`src/rtl/coproc_pkg.sv`:
```
// coproc_pkg: types and frame-size defaults shared by the window generator
// and the processing element.
//   pixel_t  : one RGB444 pixel
//   window_t : 3x3 neighbourhood, indexed [row][col] with row 0 at the top
//   ctr_w()  : width of a counter that must hold 0..n-1
package coproc_pkg;

  localparam int IMG_W_DEF = 160;
  localparam int IMG_H_DEF = 120;
  localparam int PIX_W_DEF = 12;

  typedef logic [PIX_W_DEF-1:0] pixel_t;
  typedef pixel_t window_t [3][3];

  function automatic int ctr_w(input int n);
    return (n > 1) ? $clog2(n) : 1;
  endfunction

endpackage

```
`src/rtl/window_gen_if.sv`:
```
// window_gen_if: pixel stream in, 3x3 window stream out.
//   in_valid/in_ready/in_pix/in_last : raster-order pixel handshake
//   out_valid/out_ready              : window handshake
//   out_w00..out_w22                 : window pixels, wRC (row R, column C)
//   out_last                         : window centred on the last interior pixel
// Modports: master = upstream/downstream side, slave = window_gen.
interface window_gen_if
  import coproc_pkg::*;
#(
  parameter int PIX_W = PIX_W_DEF
) ();

  logic             in_valid;
  logic             in_ready;
  logic [PIX_W-1:0] in_pix;
  logic             in_last;
  logic             out_valid;
  logic             out_ready;
  logic [PIX_W-1:0] out_w00, out_w01, out_w02;
  logic [PIX_W-1:0] out_w10, out_w11, out_w12;
  logic [PIX_W-1:0] out_w20, out_w21, out_w22;
  logic             out_last;

  modport master (
    output in_valid, in_pix, in_last, out_ready,
    input  in_ready, out_valid, out_last,
    input  out_w00, out_w01, out_w02,
    input  out_w10, out_w11, out_w12,
    input  out_w20, out_w21, out_w22
  );

  modport slave (
    input  in_valid, in_pix, in_last, out_ready,
    output in_ready, out_valid, out_last,
    output out_w00, out_w01, out_w02,
    output out_w10, out_w11, out_w12,
    output out_w20, out_w21, out_w22
  );

endinterface

```
`src/rtl/window_gen_line_buffer.sv`:
```
// line_buffer: one image row of storage.
//   clk   : rising-edge clock
//   we    : write enable
//   addr  : column address, shared by read and write
//   wdata : pixel written at addr
//   rdata : combinational read of addr (old contents during a write cycle)
// Contents are not reset; they are always rewritten before being used.
module line_buffer #(
  parameter int DEPTH = 160,
  parameter int PIX_W = 12,
  parameter int AW    = 8
) (
  input  logic             clk,
  input  logic             we,
  input  logic [AW-1:0]    addr,
  input  logic [PIX_W-1:0] wdata,
  output logic [PIX_W-1:0] rdata
);

  logic [PIX_W-1:0] mem [DEPTH];

  assign rdata = mem[addr];

  always_ff @(posedge clk) begin
    if (we) mem[addr] <= wdata;
  end

endmodule

```
`src/rtl/window_gen.sv`:
```
// window_gen: streaming 3x3 window generator. Accepts one raster-order pixel
// per handshake, keeps the two previous rows in line buffers and emits every
// interior 3x3 neighbourhood ((W-2) x (H-2) windows per frame).
//   clk       : rising-edge clock
//   rst_n     : synchronous active-low reset
//   clr       : synchronous soft clear (counters, window, out_valid, frame_err)
//   bus       : window_gen_if slave (pixel in, window out)
//   frame_err : sticky in_last misalignment flag (WINDOW_GEN_FRAME_CHK_EN only)
// Optional feature macro: WINDOW_GEN_FRAME_CHK_EN enables in_last checking
// and early-in_last counter resync.
module window_gen
  import coproc_pkg::*;
#(
  parameter int IMG_W = IMG_W_DEF,
  parameter int IMG_H = IMG_H_DEF,
  parameter int PIX_W = PIX_W_DEF
) (
  input  logic        clk,
  input  logic        rst_n,
  input  logic        clr,
  window_gen_if.slave bus
`ifdef WINDOW_GEN_FRAME_CHK_EN
  ,
  output logic        frame_err
`endif
);

  localparam int CW = ctr_w(IMG_W);
  localparam int RW = ctr_w(IMG_H);
  localparam logic [CW-1:0] COL_MAX = CW'(IMG_W - 1);
  localparam logic [RW-1:0] ROW_MAX = RW'(IMG_H - 1);

  logic [CW-1:0]    col;
  logic [RW-1:0]    row;
  logic             accept;
  logic             wr_en;
  logic             at_end;
  logic             emit;
  logic             resync;
  logic [PIX_W-1:0] lb0_rd;
  logic [PIX_W-1:0] lb1_rd;

  // win[c][r]: column 0 is the oldest (leftmost), row 0 the oldest (top)
  logic [PIX_W-1:0] win [3][3];

  assign bus.in_ready = !bus.out_valid || bus.out_ready;
  assign accept       = bus.in_valid && bus.in_ready;
  // A pixel arriving together with clr is dropped, buffers included.
  assign wr_en        = accept && !clr;
  assign at_end       = (row == ROW_MAX) && (col == COL_MAX);
  assign emit         = (row >= RW'(2)) && (col >= CW'(2));

`ifdef WINDOW_GEN_FRAME_CHK_EN
  assign resync = bus.in_last && !at_end;
`else
  assign resync = 1'b0;
`endif

  // lb0 holds row r-1, lb1 row r-2; lb1 takes lb0's old value in the same
  // cycle, so the read-before-write of both gives the full column.
  line_buffer #(.DEPTH(IMG_W), .PIX_W(PIX_W), .AW(CW)) u_lb0 (
    .clk   (clk),
    .we    (wr_en),
    .addr  (col),
    .wdata (bus.in_pix),
    .rdata (lb0_rd)
  );

  line_buffer #(.DEPTH(IMG_W), .PIX_W(PIX_W), .AW(CW)) u_lb1 (
    .clk   (clk),
    .we    (wr_en),
    .addr  (col),
    .wdata (lb0_rd),
    .rdata (lb1_rd)
  );

  // Raster position of the pixel currently offered
  always_ff @(posedge clk) begin
    if (!rst_n || clr) begin
      col <= '0;
      row <= '0;
    end else if (accept) begin
      if (resync || at_end) begin
        col <= '0;
        row <= '0;
      end else if (col == COL_MAX) begin
        col <= '0;
        row <= row + RW'(1);
      end else begin
        col <= col + CW'(1);
      end
    end
  end

  // Window shift register and one-deep output register
  always_ff @(posedge clk) begin
    if (!rst_n) begin
      for (int c = 0; c < 3; c++)
        for (int r = 0; r < 3; r++)
          win[c][r] <= '0;
      bus.out_valid <= 1'b0;
      bus.out_last  <= 1'b0;
      bus.out_w00   <= '0;
      bus.out_w01   <= '0;
      bus.out_w02   <= '0;
      bus.out_w10   <= '0;
      bus.out_w11   <= '0;
      bus.out_w12   <= '0;
      bus.out_w20   <= '0;
      bus.out_w21   <= '0;
      bus.out_w22   <= '0;
    end else if (clr) begin
      for (int c = 0; c < 3; c++)
        for (int r = 0; r < 3; r++)
          win[c][r] <= '0;
      bus.out_valid <= 1'b0;
    end else begin
      if (accept) begin
        win[0]    <= win[1];
        win[1]    <= win[2];
        win[2][0] <= lb1_rd;
        win[2][1] <= lb0_rd;
        win[2][2] <= bus.in_pix;
      end
      // Outputs are taken from the post-shift window, i.e. the new column
      // comes straight from the buffers and in_pix.
      if (accept && emit) begin
        bus.out_w00   <= win[1][0];
        bus.out_w01   <= win[2][0];
        bus.out_w02   <= lb1_rd;
        bus.out_w10   <= win[1][1];
        bus.out_w11   <= win[2][1];
        bus.out_w12   <= lb0_rd;
        bus.out_w20   <= win[1][2];
        bus.out_w21   <= win[2][2];
        bus.out_w22   <= bus.in_pix;
        bus.out_last  <= at_end;
        bus.out_valid <= 1'b1;
      end else if (bus.out_ready) begin
        bus.out_valid <= 1'b0;
      end
    end
  end

`ifdef WINDOW_GEN_FRAME_CHK_EN
  always_ff @(posedge clk) begin
    if (!rst_n || clr) begin
      frame_err <= 1'b0;
    end else if (accept && (bus.in_last != at_end)) begin
      frame_err <= 1'b1;
    end
  end
`endif

endmodule

```
`src/flat_wrapper.sv`:
```
// flat-port wrapper written by rule: the top's interface ports become plain ports
module window_gen_flat import coproc_pkg::*;
#(
  parameter int IMG_W = IMG_W_DEF,
  parameter int IMG_H = IMG_H_DEF,
  parameter int PIX_W = PIX_W_DEF
)
  (clk, rst_n, clr, bus_in_valid, bus_in_pix, bus_in_last, bus_out_ready, bus_in_ready, bus_out_valid, bus_out_last, bus_out_w00, bus_out_w01, bus_out_w02, bus_out_w10, bus_out_w11, bus_out_w12, bus_out_w20, bus_out_w21, bus_out_w22);
  window_gen_if #(.PIX_W(PIX_W)) bus_i ();
  input  logic clk;
  input  logic rst_n;
  input  logic clr;
  input wire logic [$bits(bus_i.in_valid)-1:0] bus_in_valid;
  input wire logic [$bits(bus_i.in_pix)-1:0] bus_in_pix;
  input wire logic [$bits(bus_i.in_last)-1:0] bus_in_last;
  input wire logic [$bits(bus_i.out_ready)-1:0] bus_out_ready;
  output wire logic [$bits(bus_i.in_ready)-1:0] bus_in_ready;
  output wire logic [$bits(bus_i.out_valid)-1:0] bus_out_valid;
  output wire logic [$bits(bus_i.out_last)-1:0] bus_out_last;
  output wire logic [$bits(bus_i.out_w00)-1:0] bus_out_w00;
  output wire logic [$bits(bus_i.out_w01)-1:0] bus_out_w01;
  output wire logic [$bits(bus_i.out_w02)-1:0] bus_out_w02;
  output wire logic [$bits(bus_i.out_w10)-1:0] bus_out_w10;
  output wire logic [$bits(bus_i.out_w11)-1:0] bus_out_w11;
  output wire logic [$bits(bus_i.out_w12)-1:0] bus_out_w12;
  output wire logic [$bits(bus_i.out_w20)-1:0] bus_out_w20;
  output wire logic [$bits(bus_i.out_w21)-1:0] bus_out_w21;
  output wire logic [$bits(bus_i.out_w22)-1:0] bus_out_w22;
  assign bus_i.in_valid = bus_in_valid;
  assign bus_i.in_pix = bus_in_pix;
  assign bus_i.in_last = bus_in_last;
  assign bus_i.out_ready = bus_out_ready;
  assign bus_in_ready = bus_i.in_ready;
  assign bus_out_valid = bus_i.out_valid;
  assign bus_out_last = bus_i.out_last;
  assign bus_out_w00 = bus_i.out_w00;
  assign bus_out_w01 = bus_i.out_w01;
  assign bus_out_w02 = bus_i.out_w02;
  assign bus_out_w10 = bus_i.out_w10;
  assign bus_out_w11 = bus_i.out_w11;
  assign bus_out_w12 = bus_i.out_w12;
  assign bus_out_w20 = bus_i.out_w20;
  assign bus_out_w21 = bus_i.out_w21;
  assign bus_out_w22 = bus_i.out_w22;
  window_gen #(.IMG_W(IMG_W), .IMG_H(IMG_H), .PIX_W(PIX_W)) u_core (.clk(clk), .rst_n(rst_n), .clr(clr), .bus(bus_i));
endmodule
```
`config.mk`:
```
export PLATFORM = asap7
export DESIGN_NAME = window_gen_flat
export DESIGN_NICKNAME = d
export VERILOG_FILES = /design/src/rtl/coproc_pkg.sv /design/src/rtl/window_gen_if.sv /design/src/rtl/window_gen_line_buffer.sv /design/src/rtl/window_gen.sv /design/src/flat_wrapper.sv
export SDC_FILE = /design/constraint.sdc
export NUM_CORES = 2
export LEC_CHECK = 0
export BUFFER_PORTS_ARGS = -buffer_cell BUFx2_ASAP7_75t_R
export CORE_MARGIN = 1
export CORE_UTILIZATION = 68
export CORNER = WC
export DETAILED_ROUTE_END_ITERATION = 8
export PLACE_DENSITY = 0.87
export SETUP_SLACK_MARGIN = 20.0
export SYNTH_ARGS = -nofsm -noshare
export SYNTH_HDL_FRONTEND = slang
export SYNTH_SLANG_ARGS = --single-unit
```
`constraint.sdc`:
```
# times in ps, capacitances in fF
create_clock -name clk -period 1605 [get_ports clk]
set_input_delay 481.5 -clock clk [delete_from_list [all_inputs] [get_ports clk]]
set_output_delay 481.5 -clock clk [all_outputs]
set_load 1 [all_outputs]
```
== Word level (Yosys, flattened, before mapping) ==
Memories as Yosys holds them, arrays and structs flattened. A register that Yosys moved wholly into a read port is not among the register bits.
Index checks and enable logic that the tools add are counted.
Cells by class
  add/sub/neg operators: 2
  $lt $le $gt $ge: 2
  equality and inequality tests: 2
  multiplexer cells: 38
  bitwise logic cells: 20
  reduce and logical (&&, ||, !) cells: 15
Operators with widths (count)
  $mux W12: 18
  $mux W8: 6
  $or A1 B1 Y1: 18
  $mux W7: 2
  $mux W1: 12
  $add A8 B1 Y8 const B: 1
  $eq A8 B8 Y1 const B: 1
  $ge A8 B2 Y1 const B: 1
  $add A7 B1 Y7 const B: 1
  $eq A7 B7 Y1 const B: 1
  $ge A7 B2 Y1 const B: 1
  $logic_and A1 B1 Y1: 5
  $reduce_and A2 Y1: 2
  $reduce_bool A2 Y1: 2
  $logic_not A1 Y1: 3
  $logic_or A1 B1 Y1: 2
  $not A1 Y1: 2
  $reduce_or A2 Y1: 1
Storage, ports and cells
  register bits: 125
  bits in writable memories: 3948
  input port bits: 18
  output and inout port bits: 111
  memories: 3
Memories
  u_core.u_lb0.mem: words 160, bits a word 12, rd ports 1, clocked after Yosys merged registers in 1, wr ports 1, line window_gen_line_buffer.sv:20  | logic [PIX_W-1:0] mem [DEPTH];
  u_core.u_lb1.mem: words 160, bits a word 12, rd ports 1, clocked after Yosys merged registers in 1, wr ports 1, line window_gen_line_buffer.sv:20
  u_core.win: words 3, bits a word 36, rd ports 2, clocked after Yosys merged registers in 0, wr ports 3, line window_gen.sv:44  | logic [PIX_W-1:0] win [3][3];

== Logic depth before layout (Yosys ltp) ==
  depth in word-level cells: 8
  mapped depth: 15
  mapped depth without buffers: 8

== By module ==
A second synthesis with hierarchy kept.
Second synthesis, totals
  cells, all modules: 21756
  area, all modules: 2713.148 um^2
Modules (own cells, without submodules)
  line_buffer: instances 2, cells an instance 10329, area an instance 1285.169 um^2
  window_gen: instances 1, cells an instance 1098, area an instance 142.811 um^2

== Least setup slack after synthesis ==
Ideal clock, no wire load.
  path kind: input port to output port
  from: input port bus_out_ready
  to: output port bus_in_ready
  data arrival time: 548.3 ps
  data required time: 1123.5 ps
  setup slack: 575.2 ps
  stages on the path: 2
  path buffers: 1
  cell sequence: OR2x2 -> BUFx2
Between the ends
  longest elaborated chain between the ends: 1
RTL lines
  from (decl): line flat_wrapper.sv:16  | input wire logic [$bits(bus_i.out_ready)-1:0] bus_out_ready;
  $logic_or A1 B1 Y1: line window_gen.sv:46  | assign bus.in_ready = !bus.out_valid || bus.out_ready;
  to (decl): line flat_wrapper.sv:17  | output wire logic [$bits(bus_i.in_ready)-1:0] bus_in_ready;
No other way between the ends.

==> summary.md <==
| Metric | Value |
|---|---|
| Share of layout cells above drive strength 1 | 32.00% |
| Most frequent cells in the layout | 4038 x DFFHQNx1, 2319 x NAND2x1, 2154 x AO21x1, 2113 x AND2x2, 1707 x INVx1 |
| Die area | 0.004378 mm² |
| Post-DP Area | 0.002705 mm² |
| WS Path Type | reg -> reg |
| Mapped Nets | 21945 |
| Initial Util | 68.27% |
| Crit. End Element | flop |
| CP bufs+invs | 3 |
| Worst R2R Path Depth | 11 |
| Post-route cell area | 0.002821 mm² |
| Req. time, crit path | 1771 ps |
| Cells after synthesis | around 22000 |
| DR pass1 iterations | 6 |
| Clock slew at reported path FFs | approximately 23 ps |
| # DRC | 0 |
| Synth Flop Type | DFFHQNx1 |
| Slowest CP cell | DFFHQNx3 |
| Fin crit share | 80.56% |
| Clk sink count | 4045 |
| Pwr Total | 4.917 mW |
| Max stage delay on crit path | 189 ps |
| WL M2 | 21.23 mm |
| Post-synth ARST share | 0% |
| Worst path cell trace | BUFx5, BUFx6f, NAND2x1, OA211x2, OA33x2, AO21x1, AO32x1, AO221x2, AND2x4, BUFx5, AO21x1 |
| Routed Antenna Nets | 0 |
| DRT iter0 DRCs | 5817 |
| Yosys reg bits | 4045 |
| Max_slew headroom | less than 1% |
| Fmax | about 0.77 GHz |
| Syn avg cell area | 0.1277 µm² |
| Post-Route WL | about 73 mm |
| Most common cell after layout, fill and taps aside | DFFHQNx1 |
| Minimum hold slack | just under 70 ps |
| Cell Pwr Density | 1743 mW/mm² |
| Core outline area | 0.004102 mm² |
| Max IR drop VDD | 0.001712 V |
| Total gr overflow | 0 |
| LEAKAGE | 39240 nW |
| Post-synthesis sequential area ratio | 42.12% |
| Startpoint types | flop |
| # diodes | 0 |
| Chip width | about 66 µm |
| Final core occ | between 60% and 70% |
| Total GRT Usage | 19.03% |
| Vias in the first global route | 170680 |
| Max clock buf depth | 4 |
| Cts bufs inserted | 210 |
| Number of vias per cell | 9.253 |
| Max FO, Critical Path | 88 |
| Placer Congestion | 0.6201 |
| WP depth | 11 |
| RSZ-0062 raised after global routing | false |
| I/O Pins | 129 |
| First-pass GRT wire length | 104.0 mm |
| WL M3 | 34.59 mm |
| Filler Cell Count | 19304 |
| M4 WL post-DR | 14.09 mm |
| Post-CTS setup buffer count | 0 |
| Core Rows | 237 |
| Pin count of the biggest net entering global routing | 103 |
| Final Skew | 22.04 ps |
| Vias | ~200k |
| Port Buffer Count | 127 |
| Setup TNS | 0 ps |
| Worst slew pin tran | between 300 and 400 ps |
| Max-Cap Viols | 0 |
| Worst Hold Class | reg -> reg |
| Post-DR wirelength/cell | about 3.4 µm |
| Area added between synthesis and finish | 0.7281% |
| Cts hold-fix bufs | 0 |
| R2r setup slk | 312 ps |
| Pre-CTS setup slack | 346.6 ps |
| Post-cts sizing count | 0 |
| Nets | 20553 |
| Worst Path Arrival | 1459 ps |
| Clock H-tree levels | 4 |
| Synthesized area | 0.002800 mm² |
| Status | finished clean |
| CTS tree | done |
| Slew Limit Fails | 0 |
| Placed Cells incl. Taps | 21035 |
| Delay-heaviest family, CP | compound AO/OA/AOI/OAI gates |
| Clk root buf | BUFx16f |
| Ys Warns | 1 |
| Die Height | 66.17 µm |
| Distinct cells, synth | 42 |
| CP endpoint | u_core.u_lb1.mem[52][7] |
| Final cell count without fillers | 21412 |
| Top sig layer | M7 |
| Reg2reg end | u_core.u_lb1.mem[52][7] |
| Fin. Hold Viols | 0 |
| Worst Slack Setup Final | around 310 ps |
| Tmin final | roughly 1300 ps |
| Final setup vio count | 0 |
| Worst-skew pair later-pin latency | 188 ps |
| Hpwl dp | 45.45 mm |
-- worst min-delay path by stage --
stage	startpoint	end	slack (ps)	cells after the start
after floorplan	u_core.u_lb0.mem[114][11]	u_core.u_lb0.mem[114][11]	74	1
after global placement	u_core.win[2][18]	u_core.win[1][18]	76	1
after detailed placement	u_core.win[2][30]	u_core.win[1][30]	78	1
after CTS	u_core.win[2][34]	u_core.win[1][34]	68	1
after global routing	u_core.win[2][15]	u_core.win[1][15]	72	1
final	u_core.win[2][15]	u_core.win[1][15]	67	1
-- synthesized netlist by cell type (all sizes together), types with 376 or more instances --
cell | number | share of area (%)
AO22 | 659 | 3.1
DFFHQN | 4045 | 42
AO21 | 2157 | 6.7
OA211 | 1458 | 6.1
NOR2 | 1094 | 3.4
NAND2 | 2319 | 7.2
AND2 | 2114 | 6.6
OR3 | 641 | 2.0
AOI21 | 657 | 2.7
INV | 1714 | 2.7
OA21 | 1509 | 5.5
OR2 | 376 | 1.2
BUF | 2245 | 6.2
-- state kept, by name, summed over array words and instances (netlist names), 12 cells and up, named ones only --
signal              count
u_core.win             72
u_core.u_lb1.mem     1920
u_core.bus.out_w02     12
u_core.bus.out_w20     12
u_core.bus.out_w01     12
u_core.bus.out_w11     12
u_core.bus.out_w10     12
u_core.u_lb0.mem     1920
u_core.bus.out_w22     12
u_core.bus.out_w21     12
u_core.bus.out_w00     12
u_core.bus.out_w12     12
-- logic make-up after synthesis --
logic type      Yosys count  synth area share [%]
buf+inv                3959                 8.928
xor+xnor                  2               0.01146
simple gates           6878                 21.60
compound gates         7043                 27.34
flops                  4045                 42.12
-- cell type report --
| cell class | count | area, µm² | area share, % |
|---|---|---|---|
| repair buffers | 641 | 58.50 | 2.074 |
| inverters | 1714 | 75.42 | 2.674 |
| clock inverters | 36 | 4.126 | 0.1463 |
| multi-input cells | 13923 | 1371 | 48.60 |
| well taps | 713 | 20.79 | 0.7371 |
| flip-flops and latches | 4045 | 1180 | 41.83 |
| clock buffers | 340 | 111.3 | 3.945 |
-- per-layer routing --
metal  global-route usage, %  vias up
M1                         -    70367
M4                     7.304     1582
M3                     38.59    18643
M2                     42.55   107393
M7                    0.4429        -
M6                    0.3811       35
M5                     4.252      105
-- power by group --
part,internal (mW),total (mW),switching [mW]
registers,2.41,2.45,0.0310
logic,0.154,0.425,0.247
clock network,1.21,2.04,0.825
Note: power is estimated with default switching activity, not from simulation.
